This run uses the IHP SG13G2 PDK with a modified .lib file. The gates' delay, capacitance and power values were changed, so the results differ from those of the original IHP SG13G2. The other PDK files (.lef, .gds, wire RC) are unchanged.

<file path="config.mk">
export PLATFORM = ihp-sg13g2
export DESIGN_NAME = wave_osc_flat
export DESIGN_NICKNAME = d
export VERILOG_FILES = /design/src/rtl/snd_pkg.sv /design/src/rtl/wave_osc_if.sv /design/src/rtl/sine_quarter_lut.sv /design/src/rtl/wave_osc.sv /design/src/flat_wrapper.sv
export SDC_FILE = /design/constraint.sdc
export NUM_CORES = 1
export LEC_CHECK = 0
export BUFFER_PORTS_ARGS = -buffer_cell sg13g2_buf_2
export CORE_UTILIZATION = 45
export CTS_CLUSTER_DIAMETER = 80
export DETAILED_ROUTE_END_ITERATION = 16
export LIB_FILES = /design/modified/sg13g2_stdcell_typ_1p20V_25C.lib
export PLACE_DENSITY = 0.67
export SLEW_MARGIN = 20
export SYNTH_ARGS = -nofsm -noshare
export SYNTH_HDL_FRONTEND = slang
export SYNTH_SLANG_ARGS = --single-unit
</file>
<file path="constraint.sdc">
create_clock -name clk -period 5.6 [get_ports clk]
set_input_delay 0.28 -clock clk [delete_from_list [all_inputs] [get_ports clk]]
set_output_delay 0.28 -clock clk [all_outputs]
set_load 0.03 [all_outputs]
</file>
<file path="src/rtl/snd_pkg.sv">
// Shared types and default widths for the sound voice blocks.
//   wave_mode_t : waveform selector (SINE, TRI, SQUARE, SAW)
//   DEF_*       : default widths used by the oscillator, its ROM and its interface
package snd_pkg;

    typedef enum logic [1:0] {
        SINE   = 2'd0,
        TRI    = 2'd1,
        SQUARE = 2'd2,
        SAW    = 2'd3
    } wave_mode_t;

    localparam int DEF_PHASE_W = 16;
    localparam int DEF_LUT_AW  = 6;
    localparam int DEF_OUT_W   = 8;
    localparam int DEF_AMP_W   = 4;

endpackage

</file>
<file path="src/rtl/wave_osc_if.sv">
// Control/sample bundle of one oscillator voice.
//   master : prescaler/controller side (drives tick, enable, configuration)
//   slave  : oscillator side (returns cfg_pending and the half-wave samples)
// Signals:
//   tick, enable, cfg_load, phase_inc, mode, amp  -> oscillator
//   cfg_pending, pos_out, neg_out, sample_valid, cycle_start <- oscillator
interface wave_osc_if
    import snd_pkg::*;
#(
    parameter int PHASE_W = DEF_PHASE_W,
    parameter int OUT_W   = DEF_OUT_W,
    parameter int AMP_W   = DEF_AMP_W
) ();

    logic               tick;
    logic               enable;
    logic               cfg_load;
    logic [PHASE_W-1:0] phase_inc;
    wave_mode_t         mode;
    logic [AMP_W-1:0]   amp;
    logic               cfg_pending;
    logic [OUT_W-1:0]   pos_out;
    logic [OUT_W-1:0]   neg_out;
    logic               sample_valid;
    logic               cycle_start;

    modport master (
        output tick, enable, cfg_load, phase_inc, mode, amp,
        input  cfg_pending, pos_out, neg_out, sample_valid, cycle_start
    );

    modport slave (
        input  tick, enable, cfg_load, phase_inc, mode, amp,
        output cfg_pending, pos_out, neg_out, sample_valid, cycle_start
    );

endinterface

</file>
<file path="src/rtl/sine_quarter_lut.sv">
// Quarter-wave sine ROM with a registered read.
//   clk    : read clock
//   addr_i : LUT_AW+1 bit address, 0..N; address N returns full scale
//   data_o : round((2**OUT_W-1) * sin(pi/2 * addr/N)), one cycle after addr_i
module sine_quarter_lut #(
    parameter int LUT_AW = 6,
    parameter int OUT_W  = 8
) (
    input  logic              clk,
    input  logic [LUT_AW:0]   addr_i,
    output logic [OUT_W-1:0]  data_o
);

    localparam int N = 2 ** LUT_AW;

    function automatic logic [OUT_W-1:0] rom_entry(input int i);
        real full;
        real x;
        full = real'((1 << OUT_W) - 1);
        x    = full * $sin(3.14159265358979 * real'(i) / (2.0 * real'(N)));
        return OUT_W'($rtoi(x + 0.5));
    endfunction

    logic [OUT_W-1:0] rom [N];

    for (genvar g = 0; g < N; g++) begin : g_rom
        assign rom[g] = rom_entry(g);
    end

    // The only address with the top bit set is N itself (the 90 degree point),
    // which is not stored and reads back as full scale.
    always_ff @(posedge clk) begin
        if (addr_i[LUT_AW]) begin
            data_o <= '1;
        end else begin
            data_o <= rom[addr_i[LUT_AW-1:0]];
        end
    end

endmodule

</file>
<file path="src/rtl/wave_osc.sv">
// DDS tone oscillator, one instance per voice.
//   clk, reset_n : clock and asynchronous active-low reset
//   osc (slave)  : tick/enable/config in; cfg_pending, pos_out/neg_out half-wave
//                  magnitudes, sample_valid and cycle_start out
// A tick advances the phase accumulator; three clocks later the sample for the
// phase held at that tick appears with sample_valid. New configuration waits in
// shadow registers until the accumulator wraps (or immediately when disabled).
module wave_osc
    import snd_pkg::*;
#(
    parameter int PHASE_W = DEF_PHASE_W,
    parameter int LUT_AW  = DEF_LUT_AW,
    parameter int OUT_W   = DEF_OUT_W,
    parameter int AMP_W   = DEF_AMP_W
) (
    input  logic       clk,
    input  logic       reset_n,
    wave_osc_if.slave  osc
);

    localparam int N     = 2 ** LUT_AW;
    localparam int TOP_W = OUT_W + 2;   // quadrant + OUT_W fraction bits

    // Unity gain at amp = all ones: m * (amp+1) / 2**AMP_W. The product never
    // exceeds OUT_W+AMP_W bits, so no saturation is needed.
    function automatic logic [OUT_W-1:0] scale_mag(input logic [OUT_W-1:0] m,
                                                   input logic [AMP_W-1:0] a);
        logic [OUT_W+AMP_W-1:0] mw;
        logic [OUT_W+AMP_W-1:0] aw;
        mw = (OUT_W+AMP_W)'(m);
        aw = (OUT_W+AMP_W)'(a) + (OUT_W+AMP_W)'(1);
        return OUT_W'((mw * aw) >> AMP_W);
    endfunction

    logic [PHASE_W-1:0] phase_q, phase_d;
    logic [PHASE_W-1:0] inc_q, inc_d, sh_inc_q, sh_inc_d;
    wave_mode_t         mode_q, mode_d, sh_mode_q, sh_mode_d;
    logic [AMP_W-1:0]   amp_q, amp_d, sh_amp_q, sh_amp_d;
    logic               pend_q, pend_d;
    logic               wrapped_q, wrapped_d;
    logic [PHASE_W:0]   sum;
    logic               carry;
    logic               apply;

    always_comb begin
        sum   = {1'b0, phase_q} + {1'b0, inc_q};
        carry = osc.enable & sum[PHASE_W];
        // Disabled voices take new settings on the next clock; running voices
        // only at a wrap so the waveform changes on a cycle boundary.
        apply = pend_q & (osc.enable ? (osc.tick & carry) : 1'b1);

        phase_d   = phase_q;
        wrapped_d = wrapped_q;
        if (osc.tick) begin
            phase_d   = osc.enable ? sum[PHASE_W-1:0] : '0;
            wrapped_d = carry;
        end

        inc_d  = inc_q;
        mode_d = mode_q;
        amp_d  = amp_q;
        pend_d = pend_q;
        if (apply) begin
            inc_d  = sh_inc_q;
            mode_d = sh_mode_q;
            amp_d  = sh_amp_q;
            pend_d = 1'b0;
        end

        // A load in the same cycle as an apply: the old shadow went out above,
        // the new one stays pending.
        sh_inc_d  = sh_inc_q;
        sh_mode_d = sh_mode_q;
        sh_amp_d  = sh_amp_q;
        if (osc.cfg_load) begin
            sh_inc_d  = osc.phase_inc;
            sh_mode_d = osc.mode;
            sh_amp_d  = osc.amp;
            pend_d    = 1'b1;
        end
    end

    // ---- S1: phase snapshot at the tick ----
    logic [TOP_W-1:0] top_p1_q;
    wave_mode_t       mode_p1_q;
    logic [AMP_W-1:0] amp_p1_q;
    logic             mute_p1_q, cyc_p1_q, vld_p1_q;

    logic [1:0]        quad_p1;
    logic [LUT_AW-1:0] idx_p1;
    logic [OUT_W-1:0]  frac_p1, saw_p1, alt_p1;
    logic [LUT_AW:0]   addr_p1;

    always_comb begin
        quad_p1 = top_p1_q[TOP_W-1 -: 2];
        idx_p1  = top_p1_q[TOP_W-3 -: LUT_AW];
        frac_p1 = top_p1_q[TOP_W-3 -: OUT_W];
        saw_p1  = top_p1_q[TOP_W-2 -: OUT_W];
        // Odd quadrants run the quarter wave backwards.
        addr_p1 = quad_p1[0] ? ((LUT_AW+1)'(N) - {1'b0, idx_p1}) : {1'b0, idx_p1};
        case (mode_p1_q)
            TRI:     alt_p1 = quad_p1[0] ? ~frac_p1 : frac_p1;
            SQUARE:  alt_p1 = '1;
            SAW:     alt_p1 = saw_p1;
            default: alt_p1 = '0;
        endcase
    end

    // ---- S2: magnitude (ROM read or arithmetic waveform) ----
    logic [OUT_W-1:0] rom_p2;
    logic [OUT_W-1:0] alt_p2_q;
    logic [AMP_W-1:0] amp_p2_q;
    logic             sine_p2_q, q1_p2_q, mute_p2_q, cyc_p2_q, vld_p2_q;

    sine_quarter_lut #(
        .LUT_AW (LUT_AW),
        .OUT_W  (OUT_W)
    ) u_lut (
        .clk    (clk),
        .addr_i (addr_p1),
        .data_o (rom_p2)
    );

    always_ff @(posedge clk) begin
        top_p1_q  <= phase_q[PHASE_W-1 -: TOP_W];
        mode_p1_q <= mode_q;
        amp_p1_q  <= amp_q;
        mute_p1_q <= ~osc.enable;
        cyc_p1_q  <= wrapped_q & osc.enable;

        alt_p2_q  <= alt_p1;
        sine_p2_q <= (mode_p1_q == SINE);
        q1_p2_q   <= quad_p1[1];
        amp_p2_q  <= amp_p1_q;
        mute_p2_q <= mute_p1_q;
        cyc_p2_q  <= cyc_p1_q;
    end

    // ---- S3: gain and half-wave split ----
    logic [OUT_W-1:0] scaled_p2;
    logic [OUT_W-1:0] pos_q, pos_d, neg_q, neg_d;
    logic             valid_q, cyc_q;

    always_comb begin
        scaled_p2 = mute_p2_q ? '0 : scale_mag(sine_p2_q ? rom_p2 : alt_p2_q, amp_p2_q);
        pos_d     = pos_q;
        neg_d     = neg_q;
        if (vld_p2_q) begin
            pos_d = q1_p2_q ? '0 : scaled_p2;
            neg_d = q1_p2_q ? scaled_p2 : '0;
        end
    end

    always_ff @(posedge clk or negedge reset_n) begin
        if (!reset_n) begin
            phase_q   <= '0;
            inc_q     <= '0;
            mode_q    <= SINE;
            amp_q     <= '1;
            sh_inc_q  <= '0;
            sh_mode_q <= SINE;
            sh_amp_q  <= '0;
            pend_q    <= 1'b0;
            wrapped_q <= 1'b0;
            vld_p1_q  <= 1'b0;
            vld_p2_q  <= 1'b0;
            pos_q     <= '0;
            neg_q     <= '0;
            valid_q   <= 1'b0;
            cyc_q     <= 1'b0;
        end else begin
            phase_q   <= phase_d;
            inc_q     <= inc_d;
            mode_q    <= mode_d;
            amp_q     <= amp_d;
            sh_inc_q  <= sh_inc_d;
            sh_mode_q <= sh_mode_d;
            sh_amp_q  <= sh_amp_d;
            pend_q    <= pend_d;
            wrapped_q <= wrapped_d;
            vld_p1_q  <= osc.tick;
            vld_p2_q  <= vld_p1_q;
            pos_q     <= pos_d;
            neg_q     <= neg_d;
            valid_q   <= vld_p2_q;
            cyc_q     <= vld_p2_q & cyc_p2_q;
        end
    end

    assign osc.cfg_pending  = pend_q;
    assign osc.pos_out      = pos_q;
    assign osc.neg_out      = neg_q;
    assign osc.sample_valid = valid_q;
    assign osc.cycle_start  = cyc_q;

endmodule

</file>
<file path="src/flat_wrapper.sv">
// flat-port wrapper written by rule: the top's interface ports become plain ports
module wave_osc_flat import snd_pkg::*;
#(
    parameter int PHASE_W = DEF_PHASE_W,
    parameter int LUT_AW  = DEF_LUT_AW,
    parameter int OUT_W   = DEF_OUT_W,
    parameter int AMP_W   = DEF_AMP_W
)
  (clk, reset_n, osc_tick, osc_enable, osc_cfg_load, osc_phase_inc, osc_mode, osc_amp, osc_cfg_pending, osc_pos_out, osc_neg_out, osc_sample_valid, osc_cycle_start);
  wave_osc_if #(.PHASE_W(PHASE_W), .OUT_W(OUT_W), .AMP_W(AMP_W)) osc_i ();
  input  logic clk;
  input  logic reset_n;
  input wire logic [$bits(osc_i.tick)-1:0] osc_tick;
  input wire logic [$bits(osc_i.enable)-1:0] osc_enable;
  input wire logic [$bits(osc_i.cfg_load)-1:0] osc_cfg_load;
  input wire logic [$bits(osc_i.phase_inc)-1:0] osc_phase_inc;
  input wire logic [$bits(osc_i.mode)-1:0] osc_mode;
  input wire logic [$bits(osc_i.amp)-1:0] osc_amp;
  output wire logic [$bits(osc_i.cfg_pending)-1:0] osc_cfg_pending;
  output wire logic [$bits(osc_i.pos_out)-1:0] osc_pos_out;
  output wire logic [$bits(osc_i.neg_out)-1:0] osc_neg_out;
  output wire logic [$bits(osc_i.sample_valid)-1:0] osc_sample_valid;
  output wire logic [$bits(osc_i.cycle_start)-1:0] osc_cycle_start;
  assign osc_i.tick = osc_tick;
  assign osc_i.enable = osc_enable;
  assign osc_i.cfg_load = osc_cfg_load;
  assign osc_i.phase_inc = osc_phase_inc;
  assign osc_i.mode = osc_mode;
  assign osc_i.amp = osc_amp;
  assign osc_cfg_pending = osc_i.cfg_pending;
  assign osc_pos_out = osc_i.pos_out;
  assign osc_neg_out = osc_i.neg_out;
  assign osc_sample_valid = osc_i.sample_valid;
  assign osc_cycle_start = osc_i.cycle_start;
  wave_osc #(.PHASE_W(PHASE_W), .LUT_AW(LUT_AW), .OUT_W(OUT_W), .AMP_W(AMP_W)) u_core (.clk(clk), .reset_n(reset_n), .osc(osc_i));
endmodule
</file>
<file path="ihp-sg13g2_excerpts/config.mk">
# From ihp-sg13g2/config.mk (excerpt)
# The design's config.mk overrides what is set with ?=.
export DONT_USE_CELLS += \
sg13g2_lgcp_1 \
sg13g2_sighold \
sg13g2_slgcp_1 \
sg13g2_dfrbp_2
export MIN_ROUTING_LAYER    ?= Metal2
export MAX_ROUTING_LAYER    ?= Metal5
</file>
<file path="ihp-sg13g2_excerpts/tech.lef">
# From ihp-sg13g2/lef/sg13g2_tech.lef (excerpt)
LAYER Metal2
  TYPE ROUTING ;
  DIRECTION VERTICAL ;
  PITCH 0.48 ;
  WIDTH 0.20 ;
END Metal2
LAYER Metal3
  TYPE ROUTING ;
  DIRECTION HORIZONTAL ;
  PITCH 0.42 ;
  WIDTH 0.20 ;
END Metal3
LAYER Metal4
  TYPE ROUTING ;
  DIRECTION VERTICAL ;
  PITCH 0.48 ;
  WIDTH 0.20 ;
END Metal4
LAYER Metal5
  TYPE ROUTING ;
  DIRECTION HORIZONTAL ;
  PITCH 0.42 ;
  WIDTH 0.20 ;
END Metal5
# From ihp-sg13g2/lef/sg13g2_stdcell.lef (excerpt)
SITE CoreSite
  CLASS CORE ;
  SIZE 0.48 BY 3.78 ;
END CoreSite
</file>
<file path="ihp-sg13g2_excerpts/setRC.tcl">
# From ihp-sg13g2/setRC.tcl (excerpt)
# Resistance in kohm and capacitance in pF, per um of wire. Final timing uses extracted values instead.
set_layer_rc -layer Metal2 -resistance 2.53519E-03 -capacitance 1.69121E-04
set_layer_rc -layer Metal3 -resistance 1.54329E-03 -capacitance 1.82832E-04
set_layer_rc -layer Metal4 -resistance 6.31424E-04 -capacitance 1.66454E-04
set_layer_rc -layer Metal5 -resistance 6.84051E-04 -capacitance 8.57431E-05
set_wire_rc -signal -resistance 2.07259E-03 -capacitance 1.73072E-04
set_wire_rc -clock -resistance 2.48603E-03 -capacitance 1.44812E-04
</file>
<file path="ihp-sg13g2_excerpts/modified/cells.lib">
/* modified .lib (not the original values) */
/* Excerpt of the modified library that the flow read. Cells: for some kinds of gate, the type with
   the most total area after synthesis (run 1). It also covers part of the worst setup path after
   synthesis (run 1). Delay tables are given for some arcs of that path, cut to the rows and columns
   near its slews and loads. Where several tables fit an arc's edges, the slowest sets its delay;
   tables that set no delay on this path are left out. Further tables are examples, with their first
   few index points only. Everything else is left out. */
/* /design/modified/sg13g2_stdcell_typ_1p20V_25C.lib (modified) */
library (sg13g2_stdcell_typ_1p20V_25C) {
  delay_model : table_lookup;
  capacitive_load_unit (1,pf);
  leakage_power_unit : "1pW";
  time_unit : "1ns";
  voltage_unit : "1V";
  nom_voltage : 1.2;
  power_lut_template (POWER_7x7ds1) {
    variable_1 : input_transition_time;
    variable_2 : total_output_net_capacitance;
  }
  lu_table_template (TIMING_DELAY_7x7ds1) {
    variable_1 : input_net_transition;
    variable_2 : total_output_net_capacitance;
  }
  power_lut_template (passive_POWER_7x1ds1) {
    variable_1 : input_transition_time;
  }
  cell (sg13g2_a21oi_1) {
    area : 9.072;
    cell_leakage_power : 84.713;
    pin (Y) {
      direction : "output";
      function : "!((A1*A2)+B1)";
    }
    pin (A1) {
      direction : "input";
      capacitance : 0.00213988;
    }
    pin (A2) {
      direction : "input";
      capacitance : 0.00216514;
    }
    pin (B1) {
      direction : "input";
      capacitance : 0.00204359;
    }
  }
  cell (sg13g2_a22oi_1) {
    area : 10.8486;
    pin (Y) {
      direction : "output";
      function : "!((A1*A2)+(B1*B2))";
      timing () {
        related_pin : "A2";
        timing_sense : negative_unate;
        timing_type : combinational;
        when : "(A1 * B1)";
        cell_fall (TIMING_DELAY_7x7ds1) {
          index_1 ("0.0186, 0.0966");
          index_2 ("0.001, 0.0234");
          values ( \
            "0.0745087, 0.220762", \
            "0.120999, 0.278253" \
          );
        }
      }
    }
    pin (A1) {
      direction : "input";
      capacitance : 0.00220356;
    }
    pin (A2) {
      direction : "input";
      capacitance : 0.00219794;
    }
    pin (B1) {
      direction : "input";
      capacitance : 0.00215689;
    }
    pin (B2) {
      direction : "input";
      capacitance : 0.00214093;
    }
  }
  cell (sg13g2_and2_1) {
    area : 9.072;
    cell_leakage_power : 114.216;
    pin (X) {
      direction : "output";
      function : "(A*B)";
    }
    pin (A) {
      direction : "input";
      capacitance : 0.00216118;
    }
    pin (B) {
      direction : "input";
      capacitance : 0.0021557;
    }
  }
  cell (sg13g2_and2_2) {
    area : 10.8864;
    pin (X) {
      direction : "output";
      function : "(A*B)";
      timing () {
        related_pin : "A";
        timing_sense : positive_unate;
        timing_type : combinational;
        cell_rise (TIMING_DELAY_7x7ds1) {
          index_1 ("0.0186, 0.0966");
          index_2 ("0.001, 0.0468, 0.078");
          values ( \
            "0.114913, 0.22387, 0.285482", \
            "0.165819, 0.275954, 0.337565" \
          );
        }
      }
    }
    pin (A) {
      direction : "input";
      capacitance : 0.00215784;
    }
    pin (B) {
      direction : "input";
      capacitance : 0.00217024;
    }
  }
  cell (sg13g2_buf_1) {
    area : 7.2576;
    cell_leakage_power : 107.007;
    pin (X) {
      direction : "output";
      function : "A";
    }
    pin (A) {
      direction : "input";
      capacitance : 0.00224076;
    }
  }
  cell (sg13g2_buf_8) {
    area : 23.5872;
    pin (X) {
      direction : "output";
      function : "A";
      timing () {
        related_pin : "A";
        timing_sense : positive_unate;
        timing_type : combinational;
        cell_rise (TIMING_DELAY_7x7ds1) {
          index_1 ("0.0186, 0.0966");
          index_2 ("0.001, 0.1872");
          values ( \
            "0.0782186, 0.180195", \
            "0.13115, 0.234773" \
          );
        }
      }
    }
    pin (A) {
      direction : "input";
      capacitance : 0.00848012;
    }
  }
  cell (sg13g2_dfrbpq_1) {
    area : 48.9888;
    cell_leakage_power : 347.151;
    pin (Q) {
      direction : "output";
      function : "IQ";
      timing () {
        related_pin : "CLK";
        timing_sense : non_unate;
        timing_type : rising_edge;
        cell_rise (TIMING_DELAY_7x7ds1) {
          index_1 ("0.0186, 0.0966");
          index_2 ("0.001, 0.0234");
          values ( \
            "0.161001, 0.228203", \
            "0.199699, 0.267493" \
          );
        }
      }
    }
    pin (CLK) {
      direction : "input";
      capacitance : 0.00279738;
      internal_power () {
        rise_power (passive_POWER_7x1ds1) {
          index_1 ("0.0186, 0.0966, 0.174");
          values ( \
            "0.00706995, 0.00682272, 0.00683962" \
          );
        }
      }
    }
    pin (D) {
      direction : "input";
      capacitance : 0.00143382;
    }
    pin (RESET_B) {
      direction : "input";
      capacitance : 0.00513753;
    }
    ff (IQ,IQN) {
      clear : "RESET_B'";
      clocked_on : "CLK";
      next_state : "D";
    }
  }
  cell (sg13g2_inv_1) {
    area : 5.4432;
    cell_leakage_power : 71.8236;
    pin (Y) {
      direction : "output";
      function : "!(A)";
      timing () {
        related_pin : "A";
        timing_sense : negative_unate;
        timing_type : combinational;
        cell_rise (TIMING_DELAY_7x7ds1) {
          index_1 ("0.0186, 0.0966, 0.174");
          index_2 ("0.001, 0.0234, 0.039");
          values ( \
            "0.0246776, 0.101876, 0.153764", \
            "0.0478001, 0.152855, 0.20681", \
            "0.0593512, 0.193236, 0.253484" \
          );
        }
      }
    }
    pin (A) {
      direction : "input";
      capacitance : 0.00249468;
    }
  }
  cell (sg13g2_mux2_1) {
    area : 18.144;
    cell_leakage_power : 150.267;
    pin (X) {
      direction : "output";
      function : "(!S*A0)+(S*A1)";
      timing () {
        related_pin : "A0";
        timing_sense : positive_unate;
        timing_type : combinational;
        cell_rise (TIMING_DELAY_7x7ds1) {
          index_1 ("0.0186, 0.0966");
          index_2 ("0.001, 0.0234");
          values ( \
            "0.111978, 0.212073", \
            "0.162314, 0.262881" \
          );
        }
      }
      internal_power () {
        related_pin : "S";
        rise_power (POWER_7x7ds1) {
          index_1 ("0.0186, 0.0966, 0.174");
          index_2 ("0.001, 0.0234");
          values ( \
            "0.00662604, 0.00690388", \
            "0.00655936, 0.00682311", \
            "0.00653659, 0.00674865" \
          );
        }
      }
    }
    pin (A0) {
      direction : "input";
      capacitance : 0.00197419;
    }
    pin (A1) {
      direction : "input";
      capacitance : 0.00204807;
    }
    pin (S) {
      direction : "input";
      capacitance : 0.00358572;
    }
  }
  cell (sg13g2_nand2_1) {
    area : 7.2576;
    cell_leakage_power : 58.4968;
    pin (Y) {
      direction : "output";
      function : "!(A*B)";
    }
    pin (A) {
      direction : "input";
      capacitance : 0.00291479;
    }
    pin (B) {
      direction : "input";
      capacitance : 0.0030079;
    }
  }
  cell (sg13g2_nand4_1) {
    area : 10.8864;
    pin (Y) {
      direction : "output";
      function : "!(A*B*C*D)";
      timing () {
        related_pin : "B";
        timing_sense : negative_unate;
        timing_type : combinational;
        cell_fall (TIMING_DELAY_7x7ds1) {
          index_1 ("0.0966, 0.174");
          index_2 ("0.001, 0.0234");
          values ( \
            "0.0893361, 0.258727", \
            "0.106293, 0.286667" \
          );
        }
      }
    }
    pin (A) {
      direction : "input";
      capacitance : 0.00289974;
    }
    pin (B) {
      direction : "input";
      capacitance : 0.00304044;
    }
    pin (C) {
      direction : "input";
      capacitance : 0.00305936;
    }
    pin (D) {
      direction : "input";
      capacitance : 0.00302933;
    }
  }
  cell (sg13g2_nor2_1) {
    area : 7.2576;
    cell_leakage_power : 49.7541;
    pin (Y) {
      direction : "output";
      function : "!(A+B)";
      timing () {
        related_pin : "A";
        timing_sense : negative_unate;
        timing_type : combinational;
        cell_rise (TIMING_DELAY_7x7ds1) {
          index_1 ("0.0186, 0.0966");
          index_2 ("0.001, 0.0234, 0.039");
          values ( \
            "0.0373336, 0.153896, 0.233799", \
            "0.0583934, 0.181596, 0.261768" \
          );
        }
      }
    }
    pin (A) {
      direction : "input";
      capacitance : 0.00246295;
    }
    pin (B) {
      direction : "input";
      capacitance : 0.00236444;
    }
  }
  cell (sg13g2_o21ai_1) {
    area : 9.072;
    cell_leakage_power : 149.435;
    pin (Y) {
      direction : "output";
      function : "!((A1+A2)*B1)";
      timing () {
        related_pin : "A1";
        timing_sense : negative_unate;
        timing_type : combinational;
        cell_rise (TIMING_DELAY_7x7ds1) {
          index_1 ("0.0186, 0.0966, 0.174");
          index_2 ("0.001, 0.0234");
          values ( \
            "0.0588205, 0.196792", \
            "0.0839065, 0.225308", \
            "0.100218, 0.249713" \
          );
        }
      }
      internal_power () {
        related_pin : "B1";
        rise_power (POWER_7x7ds1) {
          index_1 ("0.0186, 0.0966");
          index_2 ("0.001, 0.0234, 0.039");
          values ( \
            "0.00103568, 0.00134975, 0.00134509", \
            "0.000941892, 0.00120541, 0.00122924" \
          );
        }
      }
    }
    pin (A1) {
      direction : "input";
      capacitance : 0.00323669;
    }
    pin (A2) {
      direction : "input";
      capacitance : 0.00320698;
    }
    pin (B1) {
      direction : "input";
      capacitance : 0.00308124;
    }
  }
  cell (sg13g2_or3_1) {
    area : 12.7008;
    cell_leakage_power : 96.3192;
    pin (X) {
      direction : "output";
      function : "(A+B+C)";
      timing () {
        related_pin : "C";
        timing_sense : positive_unate;
        timing_type : combinational;
        cell_rise (TIMING_DELAY_7x7ds1) {
          index_1 ("0.0186, 0.0966");
          index_2 ("0.001, 0.0234");
          values ( \
            "0.0524514, 0.113945", \
            "0.0861619, 0.148491" \
          );
        }
      }
    }
    pin (A) {
      direction : "input";
      capacitance : 0.00215321;
    }
    pin (B) {
      direction : "input";
      capacitance : 0.00209793;
    }
    pin (C) {
      direction : "input";
      capacitance : 0.00199456;
    }
  }
  cell (sg13g2_tiehi) {
    area : 7.2576;
    cell_leakage_power : 38.9043;
    pin (L_HI) {
      direction : "output";
      function : "1";
    }
  }
  cell (sg13g2_xnor2_1) {
    area : 14.5152;
    cell_leakage_power : 151.918;
    pin (Y) {
      direction : "output";
      function : "!(A^B)";
    }
    pin (A) {
      direction : "input";
      capacitance : 0.00522826;
    }
    pin (B) {
      direction : "input";
      capacitance : 0.00473213;
    }
  }
  cell (sg13g2_xor2_1) {
    area : 14.5152;
    pin (X) {
      direction : "output";
      function : "(A^B)";
      timing () {
        related_pin : "B";
        timing_sense : positive_unate;
        timing_type : combinational;
        when : "!A";
        cell_rise (TIMING_DELAY_7x7ds1) {
          index_1 ("0.174, 0.3294");
          index_2 ("0.001, 0.0234");
          values ( \
            "0.193751, 0.39247", \
            "0.241534, 0.440741" \
          );
        }
      }
    }
    pin (A) {
      direction : "input";
      capacitance : 0.0053431;
    }
    pin (B) {
      direction : "input";
      capacitance : 0.00477612;
    }
  }
}
</file>
Results with the modified .lib:
### Word-level counts from Yosys, hierarchy flattened

Memory sizes are Yosys's and may differ from the RTL's. A register that Yosys moved wholly into a read port is not among the register bits.
Index checks and enable logic that the tools add are counted.

* flip-flop bits (word level): 116
* bits in latches: 0
* bits in writable memories: 0
* ROM bits: 512
* input port bits: 27
* output and inout port bits: 19
* memories kept: 1

* add/subtract/negate cells: 3
* multipliers: 1
* div/mod/pow operators: 0
* $lt $le $gt $ge: 0
* equal/unequal tests: 3
* shift-type cells: 0
* muxes and demuxes: 11
* bitwise operators: 8
* reduce and logical (&&, ||, !) cells: 2

Memories
* (no name shown): depth 64, bits a word 8, read ports 1, clocked after Yosys merged registers in 1, wr ports 0, RTL line sine_quarter_lut.sv:36 `data_o <= rom[addr_i[LUT_AW-1:0]];`

Operators by type and width (number)
* $mux W8: 5
* $pmux W8 S3: 1
* $add A16 B16 Y17: 1
* $mux W16: 1
* $mul A8 B12 Y12: 1
* $not A8 Y8: 1
* $mux W7: 1
* $not A6 Y7: 1
* $sub A7 B6 Y7 const A: 1
* $add A4 B1 Y5 const B: 1
* $and A1 B1 Y1: 5
* $eq A2 B2 Y1 const B: 2
* $mux W1: 3
* $eq A2 B1 Y1 const B: 1
* $logic_not A2 Y1: 1
* $reduce_bool A2 Y1: 1
* $not A1 Y1: 1

### Depth between registers and ports, before layout

Gate-level depths: netlist (run 1).

* depth after elaboration: 7
* gate-level depth with buffers: 21
* gate-level depth less buffers: 14

### Modules after synthesis

From an unflattened synthesis (run 1), not the netlist that was laid out.

* cells, all modules: 882
* area, all modules: 13689.0 sq um

Modules (own cells, without submodules)
* wave_osc: times used 1, cells an instance 749, area each 12059.8 sq um, seq. area each 5682.7 sq um
* sine_quarter_lut: times used 1, cells an instance 133, area each 1629.2 sq um, seq. area each 391.9 sq um

### Worst setup path before layout (run 1)

Ideal clock, no wire load.

* path kind: register -> register
* start: reg u_core.amp_p2_q[1]
* end: reg u_core.pos_q[5], in the netlist u_core.osc.pos_out[5]
* setup time: 0.119 ns
* data arrival time: 3.147 ns
* slack: 2.335 ns
* cell stages (with the launch flop): 20
* buffers on the path: 5
* cell sequence: dfrbpq_1 -> buf_8 -> and2_2 -> buf_8 -> xnor2_1 -> nand4_1 -> xnor2_1 -> xnor2_1 -> xor2_1 -> xnor2_1 -> a22oi_1 -> buf_2 -> or4_1 -> a22oi_1 -> buf_2 -> a22oi_1 -> a221oi_1 -> buf_2 -> and4_1 -> or3_1

* word-level cells in the longest chain between the ends: 4

RTL lines
* from (decl): RTL line wave_osc.sv:112 `logic [AMP_W-1:0] amp_p2_q;`
* from (signal assigned): RTL line wave_osc.sv:134 `amp_p2_q <= amp_p1_q;`
* $add A4 B1 Y5: RTL line wave_osc.sv:31 `aw = (OUT_W+AMP_W)'(a) + (OUT_W+AMP_W)'(1);`
* $mul A8 B12 Y12: RTL line wave_osc.sv:32 `return OUT_W'((mw * aw) >> AMP_W);`
* $mux W8: RTL line wave_osc.sv:145 `scaled_p2 = mute_p2_q ? '0 : scale_mag(sine_p2_q ? rom_p2 : alt_p2_q, amp_p2_q);`
* $mux W8: RTL line wave_osc.sv:149 `pos_d = q1_p2_q ? '0 : scaled_p2;`
* to (signal assigned): RTL line wave_osc.sv:183 `pos_q <= pos_d;`
* to (decl): RTL line wave_osc.sv:141 `logic [OUT_W-1:0] pos_q, pos_d, neg_q, neg_d;`

Every way passes these cells.
A chain may end at the register's enable or synchronous reset.

### Worst setup path in the final report (run 1)

* start: reg u_core.sine_p2_q
* end: reg u_core.pos_q[5], in the netlist u_core.osc.pos_out[5]

* word-level cells in the longest chain between the ends: 4

RTL lines
* from (decl): RTL line wave_osc.sv:113 `logic sine_p2_q, q1_p2_q, mute_p2_q, cyc_p2_q, vld_p2_q;`
* from (signal assigned): RTL line wave_osc.sv:132 `sine_p2_q <= (mode_p1_q == SINE);`
* $mux W8: RTL line wave_osc.sv:145
* $mul A8 B12 Y12: RTL line wave_osc.sv:32
* $mux W8: RTL line wave_osc.sv:145
* $mux W8: RTL line wave_osc.sv:149

Every way passes these cells.

### Use of the excerpt's cells after synthesis (run 1)

Cells by type
* dfrbpq_1: number 124, area of all instances 6074.6 sq um
* o21ai_1: number 132, area of all instances 1197.5 sq um
* mux2_1: number 52, area of all instances 943.5 sq um
* nor2_1: number 112, area of all instances 812.9 sq um
* a21oi_1: number 83, area of all instances 753.0 sq um
* nand2_1: number 101, area of all instances 733.0 sq um
* buf_1: number 74, area of all instances 537.1 sq um
* xnor2_1: number 32, area of all instances 464.5 sq um
* a22oi_1: number 34, area of all instances 368.9 sq um
* xor2_1: number 19, area of all instances 275.8 sq um
* inv_1: number 39, area of all instances 212.3 sq um
* or3_1: number 10, area of all instances 127.0 sq um
* and2_1: number 12, area of all instances 108.9 sq um
* nand4_1: number 8, area of all instances 87.1 sq um
* buf_8: number 3, area of all instances 70.8 sq um
* and2_2: number 2, area of all instances 21.8 sq um
* tiehi: number 1, area of all instances 7.3 sq um
* types not in the excerpt (17): number 184, area of all instances 1934.2 sq um
* all cells: number 1022, area of all instances 14729.8 sq um

### Slew, load and delay along the worst setup path after synthesis (run 1)

Ideal clock, no wire load.

* path kind: register -> register
* launch clock arrival: 0.0000 ns

Arc by arc
* dfrbpq_1: timing arc CLK -> Q, edges rise -> rise, input transition 0.0000 ns, output load 0.0086 pF, cell delay 0.1746 ns, output arrival 0.1746 ns
* buf_8: timing arc A -> X, edges rise -> rise, input transition 0.0478 ns, output load 0.0189 pF, cell delay 0.1079 ns, output arrival 0.2825 ns
* and2_2: timing arc A -> X, edges rise -> rise, input transition 0.0340 ns, output load 0.0086 pF, cell delay 0.1432 ns, output arrival 0.4256 ns
* buf_8: timing arc A -> X, edges rise -> rise, input transition 0.0520 ns, output load 0.0161 pF, cell delay 0.1092 ns, output arrival 0.5348 ns
* xnor2_1: timing arc B -> Y, edges rise -> rise, input transition 0.0325 ns, output load 0.0090 pF, cell delay 0.1527 ns, output arrival 0.6875 ns
* nand4_1: timing arc B -> Y, edges rise -> fall, input transition 0.1607 ns, output load 0.0092 pF, cell delay 0.1683 ns, output arrival 0.8558 ns
* xnor2_1: timing arc B -> Y, edges fall -> fall, input transition 0.1367 ns, output load 0.0047 pF, cell delay 0.1981 ns, output arrival 1.0540 ns
* xnor2_1: timing arc B -> Y, edges fall -> rise, input transition 0.0793 ns, output load 0.0090 pF, cell delay 0.1807 ns, output arrival 1.2347 ns
* xor2_1: timing arc B -> X, edges rise -> rise, input transition 0.1807 ns, output load 0.0048 pF, cell delay 0.2291 ns, output arrival 1.4638 ns
* xnor2_1: timing arc B -> Y, edges rise -> rise, input transition 0.1128 ns, output load 0.0134 pF, cell delay 0.2413 ns, output arrival 1.7050 ns
* a22oi_1: timing arc B2 -> Y, edges rise -> fall, input transition 0.2258 ns, output load 0.0026 pF, cell delay 0.1396 ns, output arrival 1.8447 ns
* buf_2: timing arc A -> X, edges fall -> fall, input transition 0.1265 ns, output load 0.0106 pF, cell delay 0.1679 ns, output arrival 2.0126 ns
* or4_1: timing arc B -> X, edges fall -> fall, input transition 0.0467 ns, output load 0.0022 pF, cell delay 0.1819 ns, output arrival 2.1945 ns
* a22oi_1: timing arc A1 -> Y, edges fall -> rise, input transition 0.0369 ns, output load 0.0026 pF, cell delay 0.1083 ns, output arrival 2.3028 ns
* buf_2: timing arc A -> X, edges rise -> rise, input transition 0.1135 ns, output load 0.0089 pF, cell delay 0.1556 ns, output arrival 2.4584 ns
* a22oi_1: timing arc A2 -> Y, edges rise -> fall, input transition 0.0479 ns, output load 0.0020 pF, cell delay 0.0985 ns, output arrival 2.5569 ns
* a221oi_1: timing arc C1 -> Y, edges fall -> rise, input transition 0.0712 ns, output load 0.0026 pF, cell delay 0.1423 ns, output arrival 2.6992 ns
* buf_2: timing arc A -> X, edges rise -> rise, input transition 0.1594 ns, output load 0.0098 pF, cell delay 0.1779 ns, output arrival 2.8771 ns
* and4_1: timing arc B -> X, edges rise -> rise, input transition 0.0531 ns, output load 0.0021 pF, cell delay 0.2025 ns, output arrival 3.0795 ns
* or3_1: timing arc C -> X, edges rise -> rise, input transition 0.0504 ns, output load 0.0014 pF, cell delay 0.0674 ns, output arrival 3.1469 ns

* data arrival time: 3.1469 ns
* required time: 5.4814 ns
* slack: 2.3346 ns

Results with the modified .lib:
==> results of run 1 <==
## power groups by stage
stage                     Clock, W  Combinational [W]  Sequential [W]
after floorplan                  0            0.00140         0.00113
after global placement           0            0.00176         0.00117
after detailed placement         0            0.00178         0.00118
after CTS                 0.000810            0.00180         0.00117
after global routing      0.000859            0.00208         0.00119
final                     0.000798            0.00183         0.00116
## per-stage QoR
step	hold slack (ns)	worst slack (ns)	total power [W]	std cells
6_report	0.0788	1.45	0.00379	1184
5_1_grt	0.0964	1.02	0.00414	1184
2_1_floorplan	0.189	2.33	0.00253	1063
3_5_place_dp	0.190	1.53	0.00295	1107
4_1_cts	0.0822	1.53	0.00377	1184
3_3_place_gp	0.190	1.61	0.00293	1107
## cell usage in the layout, fill, tap and decap left out, types with 3 or more instances in the layout
| cell type | instances |
|---|---|
| sg13g2_nand4_1 | 8 |
| sg13g2_xnor2_1 | 32 |
| sg13g2_dfrbpq_1 | 124 |
| sg13g2_a21o_1 | 26 |
| sg13g2_buf_8 | 33 |
| sg13g2_a221oi_1 | 17 |
| sg13g2_or2_1 | 5 |
| sg13g2_and4_1 | 4 |
| sg13g2_dlygate4sd3_1 | 24 |
| sg13g2_nand3_1 | 30 |
| sg13g2_nand2b_1 | 33 |
| sg13g2_xor2_1 | 19 |
| sg13g2_buf_1 | 88 |
| sg13g2_nor2b_1 | 12 |
| sg13g2_tiehi | 42 |
| sg13g2_buf_16 | 16 |
| sg13g2_o21ai_1 | 132 |
| sg13g2_a21oi_1 | 83 |
| sg13g2_a22oi_1 | 34 |
| sg13g2_and2_1 | 12 |
| sg13g2_or3_1 | 10 |
| sg13g2_inv_1 | 39 |
| sg13g2_mux2_1 | 52 |
| sg13g2_nor3_1 | 31 |
| sg13g2_and3_1 | 4 |
| sg13g2_nand2_1 | 101 |
| sg13g2_nor2_1 | 112 |
| sg13g2_or4_1 | 3 |
| sg13g2_buf_2 | 49 |
## how the worst max path moves through the flow
stage               slack, ns  cells past startpoint                     to
finish                   1.45                     17  u_core.osc.pos_out[5]
global route             1.02                     17  u_core.osc.pos_out[5]
CTS                      1.53                     17  u_core.osc.pos_out[5]
detailed placement       1.53                     17  u_core.osc.pos_out[5]
global placement         1.61                     17  u_core.osc.pos_out[5]
floorplan                2.33                     19  u_core.osc.pos_out[5]
## state kept, by name (all words and copies together) (netlist names), 2 cells and up
name / count
u_core.osc.neg_out: 8
u_core.amp_q: 4
u_core.mode_q: 2
u_core.amp_p1_q: 4
u_core.sh_amp_q: 4
u_core.phase_q: 16
u_core.sh_mode_q: 2
u_core.sh_inc_q: 16
u_core.mode_p1_q: 2
u_core.amp_p2_q: 4
u_core.top_p1_q: 10
u_core.inc_q: 16
u_core.osc.pos_out: 8
u_core.alt_p2_q: 8
u_core.u_lut.data_o: 8
## cell type report
class	count	area, µm²	share of cell area [%]
clock buffers	53	1540	8.91
inverters	40	223	1.29
multi-input cells	768	7700	44.6
flip-flops and latches	124	6070	35.1
tie cells	42	305	1.76
repair buffers	157	1440	8.32
## kinds of logic (layout without fill, tap and decap cells)
family                 Yosys count  in the layout  share of synthesized area (%)
flip-flops                     124            124                           41.2
multiplexers                    52             52                           6.41
other                            1             42                         0.0493
AO/OA/AOI/OAI                  293            293                           19.8
buffers and inverters          129            250                           6.42
AND/OR/NAND/NOR                372            372                           21.1
XOR/XNOR                        51             51                           5.03
## worst max-delay path, delay by kind of cell (launching register included)
kind / cells / cell delay, ns
compound gates: 7 / 1.36
xor+xnor: 3 / 0.75
buf+inv: 3 / 0.71
simple gates: 3 / 0.64
mux: 1 / 0.34
flops: 1 / 0.23
## timing repair
item | CTS | global route
setup endpoints to repair | 0 | 0
hold buffers | 24 | 0
endpoints found under the hold margin | 26 | 0
setup buffers | 0 | 0
## metal layers
layer | share of wire, % | routed length (µm)
Metal5 | 0.035 | 9
Metal4 | 3.5 | 903
Metal2 | 52 | 13500
Metal3 | 45 | 11600
## Yosys cell counts (4+ instances only)
library cell	n	share of area [%]
sg13g2_nand3_1	30	1.8
sg13g2_and4_1	4	0.39
sg13g2_nor3_1	31	1.9
sg13g2_xor2_1	19	1.9
sg13g2_a21o_1	26	2.2
sg13g2_nor2_1	112	5.5
sg13g2_or2_1	5	0.31
sg13g2_nand2_1	101	5.0
sg13g2_a221oi_1	17	1.7
sg13g2_and2_1	12	0.74
sg13g2_o21ai_1	132	8.1
sg13g2_inv_1	39	1.4
sg13g2_xnor2_1	32	3.2
sg13g2_mux2_1	52	6.4
sg13g2_nand4_1	8	0.59
sg13g2_a21oi_1	83	5.1
sg13g2_a22oi_1	34	2.5
sg13g2_nor2b_1	12	0.74
sg13g2_and3_1	4	0.34
sg13g2_dfrbpq_1	124	41
sg13g2_buf_1	74	3.6
sg13g2_or3_1	10	0.86
sg13g2_nand2b_1	33	2.0
sg13g2_buf_2	11	0.68
==> impl_table.tex, run 1 <==
\begin{tabular}{lr}
\hline
Metric & Value \\
\hline
\multicolumn{2}{l}{\textbf{Clocking}} \\
\quad Worst skew pair latency & 0.54 ns \\
\quad Count of H-tree levels built during CTS & 5 \\
\quad Total clock buffers created by CTS & 49 \\
\quad Sink count of the clock tree & 124 \\
\quad TritonCTS clock tree & done \\
\quad Clock root buffer & sg13g2\_buf\_8 \\
\quad Clk slew on worst S/H paths & 0.03 ns \\
\quad Number of resized instances in the post-cts repair step & 0 \\
\quad Maximum root-to-sink buffer count & 3 \\
\multicolumn{2}{l}{\textbf{STA}} \\
\quad Worst relative slew slack & 81.6\% \\
\quad RSZ-0062 raised after global routing & false \\
\quad Measured slew at the worst slew-check pin & 0.460 ns \\
\quad Setup violation total in the final timing report & 0 \\
\quad Setup Total Neg Slack & 0 ns \\
\quad Clock Skews & 0.0110 ns \\
\quad Minimum period implied by the final worst setup slack & 4.15 ns \\
\quad Portion of the clock cycle consumed by the worst path in the final layout & 74.1\% \\
\quad Number of max-fanout violations in the final report & 1 \\
\quad Final Hold Viols & 0 \\
\quad Maximum clock frequency & 0.241 GHz \\
\quad Number of max-slew violations in the final report & 0 \\
\multicolumn{2}{l}{\textbf{Yosys}} \\
\quad Predominant post-synthesis flop cell & sg13g2\_dfrbpq\_1 \\
\quad Sequential element share of the synthesized area & 41.2\% \\
\quad Average cell area after synthesis & 14.4 µm² \\
\quad Count of different cell masters after synthesis & 34 \\
\quad Synthesis warning total & 1 \\
\quad Total standard cell area after synthesis & 14700 µm² \\
\quad \#FFs+latches synth & 124 \\
\quad Count of mapped cells out of synthesis & 1022 \\
\multicolumn{2}{l}{\textbf{Global routing}} \\
\quad Metal4 track demand over resource in global routing & 0.0760\% \\
\quad Pin count of the biggest net entering global routing & 17 \\
\quad Residual overflow from global routing & 0 \\
\quad Total Routing Usage GR & 7.60\% \\
\quad Number of global-route vias before repair & 7337 \\
\quad Metal2 Usage GRT & 18.5\% \\
\quad Initial antenna violation count & 0 \\
\quad Global-route wire length before repair & 43000 µm \\
\quad GR peak layer & Metal2 \\
\quad Fraction of Metal3 tracks used by global routing & 12.4\% \\
\multicolumn{2}{l}{\textbf{Critical path}} \\
\quad Startpoint of the lowest-slack register-to-register path & u\_core.sine\_p2\_q \\
\quad Slowest cell delay on critical path & 0.34 ns \\
\quad Largest driver fanout on the critical path & 8 \\
\quad Data required time of the worst path & 6.02 ns \\
\quad FF-to-FF path depth & 17 \\
\quad Launching element type of the critical path & register \\
\quad CP Launch Point & u\_core.sine\_p2\_q \\
\quad RR Endpoint & u\_core.osc.pos\_out[5] \\
\quad Endpoint kind of the worst setup timing path & register \\
\quad Slowest stage cell, crit path & sg13g2\_mux2\_1 \\
\quad Worst reg-to-reg setup slack & 1.45 ns \\
\quad Critical path arrival & 4.57 ns \\
\quad Crit-path cells & buf\_1 > buf\_1 > mux2\_1 > buf\_1 > a21oi\_1 > o21ai\_1 > o21ai\_1 > xnor2\_1 > xor2\_1 > xnor2\_1 > a22oi\_1 > or4\_1 > a22oi\_1 > a22oi\_1 > a221oi\_1 > and4\_1 > or3\_1 \\
\quad Worst setup path category & reg2reg \\
\multicolumn{2}{l}{\textbf{Min path}} \\
\quad Instance count along the most critical hold path & 2 \\
\quad Class of the worst hold path & in2reg \\
\quad Hold path endpoint & u\_core.mute\_p1\_q \\
\quad Startpoint of the most critical hold path & osc\_enable \\
\multicolumn{2}{l}{\textbf{Floorplanning}} \\
\quad DIE AREA & 46600 µm² \\
\quad Core Footprint & 32100 µm² \\
\quad Horizontal die dimension & 216 µm \\
\quad Initial cell density of the core & 45.9\% \\
\quad Die H & 216 µm \\
\quad Tap Cells & 0 \\
\quad Number of rows created at floorplan & 47 \\
\quad Top-Level Pins & 46 \\
\multicolumn{2}{l}{\textbf{Detailed routing}} \\
\quad Detailed Routing Iterations Pass 1 & 7 \\
\quad WL/cell & 21.9 µm \\
\quad Number of remaining DRC errors & 0 \\
\quad DR vias/cell & 6.19 \\
\quad DRT iter0 DRCs & 391 \\
\quad Number of nets with antenna violations after routing & 0 \\
\quad Total Wirelength & 26000 µm \\
\quad Via count & 7327 \\
\multicolumn{2}{l}{\textbf{Power and ir drop}} \\
\quad Maximum VDD drop & 0.00352 V \\
\quad Static power due to leakage & 729 nW \\
\quad Sequential group share of total power & 30.7\% \\
\quad Net switching power & 0.00174 W \\
\quad Gate power share & 48.2\% \\
\quad Power per standard cell area & 219 nW/µm² \\
\quad Clock network fraction of design power & 21.1\% \\
\quad Int Power & 0.00204 W \\
\quad Switching power as a share of total power & 46.1\% \\
\multicolumn{2}{l}{\textbf{Cells and area}} \\
\quad Fillers & 1791 \\
\quad Core Util, Final & 53.9\% \\
\quad Post-route standard cell area excluding fillers & 17300 µm² \\
\quad Number of diodes added for antenna fixing & 0 \\
\quad Area growth, synth to finish & 17.3\% \\
\quad Final net count & 1209 \\
\quad Ratio of cells with drive above 1 in the final layout & 8.70\% \\
\multicolumn{2}{l}{\textbf{Job}} \\
\quad Total of max-cap violations & 0 \\
\multicolumn{2}{l}{\textbf{Placement}} \\
\quad Routability congestion estimate from global placement & 0.496 \\
\quad Number of port buffers & 45 \\
\quad Detailed-placement wirelength estimate & 19100 µm \\
\quad Cell area reported after detailed placement & 15400 µm² \\
\multicolumn{2}{l}{\textbf{Outcome}} \\
\quad Run status & complete, but fails checks \\
\quad Failing checks & max-fanout violations \\
\hline
\end{tabular}
(Power assumes the default switching activity.)
==> run 2: changes to the inputs <==
Settings changed: PLACE_DENSITY 0.67 to 0.69.
Clock period 5.6 ns to 3.6 ns, I/O delays scaled along.
Results with the modified .lib:
==> run 2 against run 1 <==
The flow still finishes with violations (max-fanout violations); fmax is 20% higher; sequential share of layout area decreased by 0.58 points; wire length is 5.0% higher; combinational power grew 62%; clock power rose by 53%; clock skew is 0.0028 ns higher; via count increased by 3.4%; first-iteration DRC count up 12%; non-clock buffer count increased by 27; worst hold slack improved by 0.11 ns; power increased by 58%; critical endpoint unchanged; largest cell class unchanged.
==> impl_table.tex, run 2 (same netlist as run 1, synthesis figures left out) <==
\begin{tabular}{lr}
\hline
Metric & Value \\
\hline
\multicolumn{2}{l}{\textbf{Cells and area}} \\
\quad Number of diodes added for antenna fixing & 0 (unchanged) \\
\quad Final cell count without fillers & 1211 (+2.3\%) \\
\quad Final net count & 1236 (+2.2\%) \\
\quad Reg area & 6080 µm² (about the same) \\
\quad Top library cells by usage in the layout, fill and taps aside & 132 x sg13g2\_o21ai\_1, 122 x sg13g2\_dfrbpq\_1, 112 x sg13g2\_nor2\_1 \\
\quad Area growth, synth to finish & 19.4\% \\
\quad Most common cell after layout, fill and taps aside & sg13g2\_o21ai\_1 \\
\quad Biggest regs & u\_core.inc\_q (16), u\_core.phase\_q (16), u\_core.sh\_inc\_q (16) \\
\quad Ratio of cells with drive above 1 in the final layout & 9.58\% (+0.88 points) \\
\quad Area occupied by multi-input gates & 7730 µm² (+0.28\%) \\
\quad Fillers & 1791 (unchanged) \\
\multicolumn{2}{l}{\textbf{Clocking}} \\
\quad Count of H-tree levels built during CTS & 5 (unchanged) \\
\quad Worst skew pair latency & 0.54 ns (about the same) \\
\quad Clock root buffer & sg13g2\_buf\_8 \\
\quad TritonCTS clock tree & done \\
\quad Clk slew on worst S/H paths & 0.04 ns (about the same) \\
\quad Maximum root-to-sink buffer count & 3 (unchanged) \\
\quad Total clock buffers created by CTS & 49 (unchanged) \\
\quad Sink count of the clock tree & 124 (unchanged) \\
\multicolumn{2}{l}{\textbf{Critical path}} \\
\quad Slowest stage cell, crit path & sg13g2\_mux2\_1 \\
\quad Data required time of the worst path & 4.02 ns (-2.00 ns) \\
\quad Worst reg-to-reg setup slack & 0.13 ns (-1.32 ns) \\
\quad Endpoint kind of the worst setup timing path & register \\
\quad Startpoint of the lowest-slack register-to-register path & u\_core.sine\_p2\_q \\
\quad FF-to-FF path depth & 16 (-1) \\
\quad Worst setup path category & reg2reg \\
\quad Cell repeated most along the worst path & sg13g2\_a221oi\_1 \\
\quad Largest driver fanout on the critical path & 7 (-1) \\
\quad Critical path arrival & 3.89 ns (-0.68 ns) \\
\quad RR Endpoint & u\_core.osc.pos\_out[5] \\
\quad Slowest cell delay on critical path & 0.34 ns (about the same) \\
\quad Launching element type of the critical path & register \\
\quad Crit-path cells & mux2\_1 > buf\_2 > buf\_1 > a21oi\_1 > a221oi\_1 > a221oi\_1 > o21ai\_1 > nand2\_2 > a22oi\_1 > buf\_4 > or3\_1 > a22oi\_1 > and2\_2 > a221oi\_1 > and4\_1 > or3\_1 \\
\quad CP Launch Point & u\_core.sine\_p2\_q \\
\quad Termination of the worst setup path & u\_core.osc.pos\_out[5] \\
\multicolumn{2}{l}{\textbf{STA}} \\
\quad Number of max-fanout violations in the final report & 1 (unchanged) \\
\quad RSZ-0062 raised after global routing & true \\
\quad Portion of the clock cycle consumed by the worst path in the final layout & 96.3\% (+22 points) \\
\quad Final-layout worst hold slack & 0.188 ns (+0.109 ns) \\
\quad Maximum clock frequency & 0.289 GHz (+20\%) \\
\quad Clock Skews & 0.0138 ns (+0.00284 ns) \\
\quad Crit path setup slack, layout & 0.134 ns (-1.32 ns) \\
\quad Worst relative slew slack & 81.0\% (-0.62 points) \\
\quad Number of max-slew violations in the final report & 0 (unchanged) \\
\quad Setup violation total in the final timing report & 0 (unchanged) \\
\quad Measured slew at the worst slew-check pin & 0.476 ns (+0.0156 ns) \\
\quad Minimum period implied by the final worst setup slack & 3.47 ns (-0.682 ns) \\
\quad Final Hold Viols & 0 (unchanged) \\
\multicolumn{2}{l}{\textbf{Detailed routing}} \\
\quad DRT iter0 DRCs & 439 (+12\%) \\
\quad Number of remaining DRC errors & 0 (unchanged) \\
\quad Total Wirelength & 27300 µm (+5.0\%) \\
\quad DR vias/cell & 6.26 (+1.1\%) \\
\quad Via count & 7577 (+3.4\%) \\
\quad WL/cell & 22.5 µm (+2.7\%) \\
\quad Detailed Routing Iterations Pass 1 & 4 (-3) \\
\quad Number of nets with antenna violations after routing & 0 (unchanged) \\
\multicolumn{2}{l}{\textbf{Placement}} \\
\quad Routability congestion estimate from global placement & 0.488 (-1.6\%) \\
\quad Number of port buffers & 45 (unchanged) \\
\quad Total placed cells including tap cells & 1118 (+0.99\%) \\
\quad Detailed-placement wirelength estimate & 19700 µm (+3.1\%) \\
\quad Post-place setup slack & 0.0756 ns (-1.45 ns) \\
\multicolumn{2}{l}{\textbf{Floorplanning}} \\
\quad Number of rows created at floorplan & 47 (unchanged) \\
\quad Tap Cells & 0 (unchanged) \\
\quad Top-Level Pins & 46 (unchanged) \\
\quad Horizontal die dimension & 216 µm (unchanged) \\
\quad DIE AREA & 46600 µm² (unchanged) \\
\quad Die H & 216 µm (unchanged) \\
\quad Core Footprint & 32100 µm² (unchanged) \\
\quad Initial cell density of the core & 45.9\% (unchanged) \\
\multicolumn{2}{l}{\textbf{Power and ir drop}} \\
\quad Switching power as a share of total power & 46.2\% (+0.14 points) \\
\quad Power per standard cell area & 341 nW/µm² (+56\%) \\
\quad Maximum VDD drop & 0.00453 V (+29\%) \\
\quad Int Power & 0.00323 W (+58\%) \\
\quad Sequential group share of total power & 30.2\% (-0.5 points) \\
\quad Gate power share & 49.4\% (+1.2 points) \\
\quad Clock network fraction of design power & 20.4\% (-0.7 points) \\
\quad Static power due to leakage & 719 nW (-1.3\%) \\
\quad Net switching power & 0.00277 W (+59\%) \\
\multicolumn{2}{l}{\textbf{Global routing}} \\
\quad Pin count of the biggest net entering global routing & 17 (unchanged) \\
\quad Initial antenna violation count & 0 (unchanged) \\
\quad Global-route wire length before repair & 44500 µm (+3.4\%) \\
\quad Number of global-route vias before repair & 7388 (+0.70\%) \\
\quad Total Routing Usage GR & 7.87\% (+0.28 points) \\
\quad Residual overflow from global routing & 0 (unchanged) \\
\multicolumn{2}{l}{\textbf{Min path}} \\
\quad Startpoint of the most critical hold path & osc\_cfg\_load \\
\quad Class of the worst hold path & in2reg \\
\multicolumn{2}{l}{\textbf{Outcome}} \\
\quad Failing checks & max-fanout violations \\
\quad Run status & complete, but fails checks \\
\multicolumn{2}{l}{\textbf{Job}} \\
\quad Total of max-cap violations & 0 (unchanged) \\
\hline
\end{tabular}
[run 2: power by group through the flow]
stage / sequential, W / combinational, W / clock (W)
2_1_floorplan: 0.00177 / 0.00217 / 0
3_3_place_gp: 0.00182 / 0.00275 / 0
3_5_place_dp: 0.00183 / 0.00281 / 0
4_1_cts: 0.00182 / 0.00285 / 0.00125
5_1_grt: 0.00187 / 0.00337 / 0.00132
6_report: 0.00181 / 0.00296 / 0.00122
[run 2: per-layer routing]
layer	wire length, µm	global-route usage, %
Metal4	1210	0.0760
Metal2	14200	19.7
Metal3	11800	12.5
Metal5	0	0
[run 2: timing repair]
action / 4_1_cts / 5_1_grt
setup buffers: 0 / 11
hold buffers: 29 / 0
endpoints found under the setup margin: 0 / 10
endpoints found under the hold margin: 28 / 0
resized for setup: 0 / 9
[run 2: critical path, delay by kind of cell, from the launching register on]
family	cells	cell delay, ns
compound gates	7	1.40
buf+inv	3	0.64
simple gates	5	0.74
mux	1	0.34
flops	1	0.23
[run 2: worst min path at each step]
| stage | endpoint | cells after the start |
|---|---|---|
| final | u_core.sh_amp_q[0] | 3 |
| after global routing | u_core.sh_inc_q[15] | 3 |
| after CTS | u_core.sh_inc_q[4] | 3 |
| after detailed placement | u_core.cyc_p2_q | 0 |
| after global placement | u_core.vld_p2_q | 0 |
| after floorplan | u_core.amp_p2_q[0] | 0 |
[run 2: stage by stage]
| step | cell area [µm²] | setup TNS [ns] | util [%] | total power (W) |
|---|---|---|---|---|
| 6_report | 17600 | 0 | 54.8 | 0.00600 |
| 5_1_grt | 17600 | -0.296 | 54.8 | 0.00655 |
| 4_1_cts | 17500 | 0 | 54.4 | 0.00592 |
| 3_5_place_dp | 15400 | 0 | 48.2 | 0.00464 |
| 3_3_place_gp | 15400 | 0 | 48.2 | 0.00457 |
| 2_1_floorplan | 15000 | 0 | - | 0.00394 |
[run 2: cell type report]
| type | count | share of cell area [%] |
|---|---|---|
| flip-flops and latches | 124 | 34.6 |
| inverters | 40 | 1.27 |
| repair buffers | 184 | 9.74 |
| tie cells | 42 | 1.73 |
| clock buffers | 53 | 8.76 |
| multi-input cells | 768 | 43.9 |
==> run 3: changes to the inputs <==
Settings changed: SETUP_SLACK_MARGIN set to 0.15.
Results with the modified .lib:
==> run 3 against run 2 <==
The flow still finishes with violations (max-fanout violations); via count grew 0.41%; sequential cell count stayed put; setup slack better by 0.071 ns; wire length rose by 0.49%; fmax rose by 2.1%; design area is 0.48% higher.
==> impl_table.tex, run 3 (same netlist as run 1, synthesis figures left out) <==
\begin{tabular}{lr}
\hline
Metric & Value \\
\hline
\multicolumn{2}{l}{\textbf{Global routing}} \\
\quad Initial antenna violation count & 0 (unchanged) \\
\quad Residual overflow from global routing & 0 (unchanged) \\
\quad Number of global-route vias before repair & 7398 (+0.14\%) \\
\quad Total Routing Usage GR & 7.89\% (+0.015 points) \\
\quad Global-route wire length before repair & 44500 µm (+0.15\%) \\
\quad Pin count of the biggest net entering global routing & 17 (unchanged) \\
\multicolumn{2}{l}{\textbf{Cells and area}} \\
\quad Biggest regs & u\_core.inc\_q (16), u\_core.phase\_q (16), u\_core.sh\_inc\_q (16) \\
\quad Area occupied by multi-input gates & 7740 µm² (+0.19\%) \\
\quad Core Util, Final & 55.1\% (+0.27 points) \\
\quad Number of diodes added for antenna fixing & 0 (unchanged) \\
\quad Final cell count without fillers & 1217 (+0.50\%) \\
\quad Top library cells by usage in the layout, fill and taps aside & 132 x sg13g2\_o21ai\_1, 121 x sg13g2\_dfrbpq\_1, 112 x sg13g2\_nor2\_1 \\
\quad Fillers & 1784 (-0.39\%) \\
\quad Area growth, synth to finish & 20.0\% \\
\quad Final net count & 1242 (+0.49\%) \\
\quad Ratio of cells with drive above 1 in the final layout & 10.4\% (+0.86 points) \\
\quad Most common cell after layout, fill and taps aside & sg13g2\_o21ai\_1 \\
\quad Reg area & 6080 µm² (about the same) \\
\multicolumn{2}{l}{\textbf{Power and ir drop}} \\
\quad Maximum VDD drop & 0.00454 V (about the same) \\
\quad Static power due to leakage & 717 nW (-0.26\%) \\
\quad Power per standard cell area & 342 nW/µm² (+0.43\%) \\
\multicolumn{2}{l}{\textbf{Clocking}} \\
\quad Sink count of the clock tree & 124 (unchanged) \\
\quad Total clock buffers created by CTS & 49 (unchanged) \\
\quad Maximum root-to-sink buffer count & 3 (unchanged) \\
\quad Clock root buffer & sg13g2\_buf\_8 \\
\quad Count of H-tree levels built during CTS & 5 (unchanged) \\
\quad TritonCTS clock tree & done \\
\quad Clk slew on worst S/H paths & 0.04 ns (about the same) \\
\quad Worst skew pair latency & 0.54 ns (about the same) \\
\multicolumn{2}{l}{\textbf{Detailed routing}} \\
\quad Number of nets with antenna violations after routing & 0 (unchanged) \\
\quad DRT iter0 DRCs & 476 (+8.4\%) \\
\quad DR vias/cell & 6.25 (about the same) \\
\quad WL/cell & 22.5 µm (about the same) \\
\quad Number of remaining DRC errors & 0 (unchanged) \\
\quad Via count & 7608 (+0.41\%) \\
\quad Detailed Routing Iterations Pass 1 & 5 (+1) \\
\quad Total Wirelength & 27400 µm (+0.49\%) \\
\multicolumn{2}{l}{\textbf{STA}} \\
\quad Measured slew at the worst slew-check pin & 0.465 ns (-0.0108 ns) \\
\quad Crit path setup slack, layout & 0.206 ns (+0.0714 ns) \\
\quad Maximum clock frequency & 0.295 GHz (+2.1\%) \\
\quad Final Hold Viols & 0 (unchanged) \\
\quad Setup violation total in the final timing report & 0 (unchanged) \\
\quad Number of max-slew violations in the final report & 0 (unchanged) \\
\quad Minimum period implied by the final worst setup slack & 3.39 ns (-0.0714 ns) \\
\quad Number of max-fanout violations in the final report & 1 (unchanged) \\
\quad Setup Total Neg Slack & 0 ns (unchanged) \\
\quad Portion of the clock cycle consumed by the worst path in the final layout & 94.3\% (-2.0 points) \\
\quad RSZ-0062 raised after global routing & true \\
\quad Worst relative slew slack & 81.5\% (+0.43 points) \\
\quad Clock Skews & 0.0143 ns (+0.000417 ns) \\
\multicolumn{2}{l}{\textbf{Floorplanning}} \\
\quad Tap Cells & 0 (unchanged) \\
\quad Die H & 216 µm (unchanged) \\
\quad DIE AREA & 46600 µm² (unchanged) \\
\quad Horizontal die dimension & 216 µm (unchanged) \\
\quad Initial cell density of the core & 45.9\% (unchanged) \\
\quad Number of rows created at floorplan & 47 (unchanged) \\
\quad Top-Level Pins & 46 (unchanged) \\
\quad Core Footprint & 32100 µm² (unchanged) \\
\multicolumn{2}{l}{\textbf{Critical path}} \\
\quad Endpoint kind of the worst setup timing path & register \\
\quad Buf+Inv Stages, Crit Path & 2 (-1) \\
\quad Slowest stage cell, crit path & sg13g2\_xor2\_1 \\
\quad RR Endpoint & u\_core.osc.pos\_out[5] \\
\quad Slowest cell delay on critical path & 0.26 ns (-0.08 ns) \\
\quad Launching element type of the critical path & register \\
\quad Crit-path cells & and2\_2 > xnor2\_1 > nand4\_1 > xnor2\_1 > xnor2\_1 > xor2\_1 > xnor2\_1 > a22oi\_1 > buf\_4 > or4\_1 > a22oi\_1 > a22oi\_1 > a221oi\_1 > buf\_2 > nor3\_2 > or3\_1 \\
\quad FF-to-FF path depth & 16 (unchanged) \\
\quad Worst reg-to-reg setup slack & 0.21 ns (+0.07 ns) \\
\quad Critical path arrival & 3.82 ns (-0.07 ns) \\
\quad Top Family by Delay on Critical Path & XOR/XNOR gates \\
\quad Largest driver fanout on the critical path & 6 (-1) \\
\quad Startpoint of the lowest-slack register-to-register path & u\_core.amp\_p2\_q[0] \\
\quad Data required time of the worst path & 4.02 ns (about the same) \\
\quad Cell repeated most along the worst path & sg13g2\_xnor2\_1 \\
\quad Worst setup path category & reg2reg \\
\multicolumn{2}{l}{\textbf{Min path}} \\
\quad Hold path endpoint & u\_core.sh\_amp\_q[0] \\
\quad Class of the worst hold path & in2reg \\
\quad Startpoint of the most critical hold path & osc\_cfg\_load \\
\quad Instance count along the most critical hold path & 3 (unchanged) \\
\multicolumn{2}{l}{\textbf{Placement}} \\
\quad Routability congestion estimate from global placement & 0.488 (unchanged) \\
\quad Post-place setup slack & 0.0756 ns (unchanged) \\
\quad Detailed-placement wirelength estimate & 19700 µm (unchanged) \\
\quad Total placed cells including tap cells & 1118 (unchanged) \\
\quad Number of port buffers & 45 (unchanged) \\
\multicolumn{2}{l}{\textbf{Outcome}} \\
\quad Run status & complete, but fails checks \\
\quad Failing checks & max-fanout violations \\
\multicolumn{2}{l}{\textbf{Job}} \\
\quad Total of max-cap violations & 0 (unchanged) \\
\hline
\end{tabular}
## run 3: cell count changes in the layout (fill, tap and decap cells not counted), moves of 2 or more
cell	delta
sg13g2_mux2_2	+2
sg13g2_a21oi_2	+2
sg13g2_buf_2	+5
sg13g2_a21oi_1	-2
sg13g2_mux2_1	-2
## run 3: tightest hold or removal path, stage by stage
cell and delay [ns]:
sg13g2_buf_2 0.12, sg13g2_buf_1 0.19, sg13g2_mux2_1 0.17
## run 3: repair_timing
action,4_1_cts,5_1_grt
pin swaps,2,26
setup buffers,3,14
hold endpoints to repair,28,0
gates resized for setup,0,22
endpoints found under the setup margin,5,21
cloned,0,0
hold buffers,29,0
## run 3: worst max-delay path by stage
stage,start,to,slack [ns],cells after the start
after global routing,u_core.amp_p2_q[1],u_core.osc.pos_out[5],-0.07,17
after floorplan,u_core.amp_p2_q[1],u_core.osc.pos_out[5],0.33,19
after CTS,u_core.sine_p2_q,u_core.osc.pos_out[5],0.18,18
after global placement,u_core.amp_p2_q[1],u_core.osc.pos_out[5],0.19,15
after detailed placement,u_core.amp_p2_q[1],u_core.osc.pos_out[5],0.08,15
final,u_core.amp_p2_q[0],u_core.osc.pos_out[5],0.21,16
## run 3: area by class of cell
class / instances / share of cell area (%)
Clock buffer: 53 / 8.72
Tie cell: 42 / 1.73
Multi-Input combinational cell: 768 / 43.8
Sequential cell: 124 / 34.4
Timing Repair Buffer: 190 / 10.1
Inverter: 40 / 1.26
## run 3: metrics by stage
step                hold slack [ns]  instance area (µm²)  power [W]
detailed placement            0.190                15400    0.00464
global placement              0.190                15400    0.00457
floorplan                     0.189                15000    0.00394
finish                        0.188                17700    0.00605
CTS                           0.129                17500    0.00595
global route                  0.179                17700    0.00660
## run 3: routing by layer
metal   up-vias  routed length, µm  part of all wire [%]  global-route usage, %
Metal4        0               1290                   4.7                 0.0760
Metal2     3393              14300                    52                   19.7
Metal5        -                  0                     0                      0
Metal3      250              11800                    43                   12.5
Metal1     3965                  -                     -                      -
## run 3: power by group
| part | switching, W | internal [W] | total (W) |
|---|---|---|---|
| Sequential | 0.000219 | 0.00160 | 0.00181 |
| Clock | 0.000500 | 0.000725 | 0.00123 |
| Combinational | 0.00208 | 0.000932 | 0.00301 |
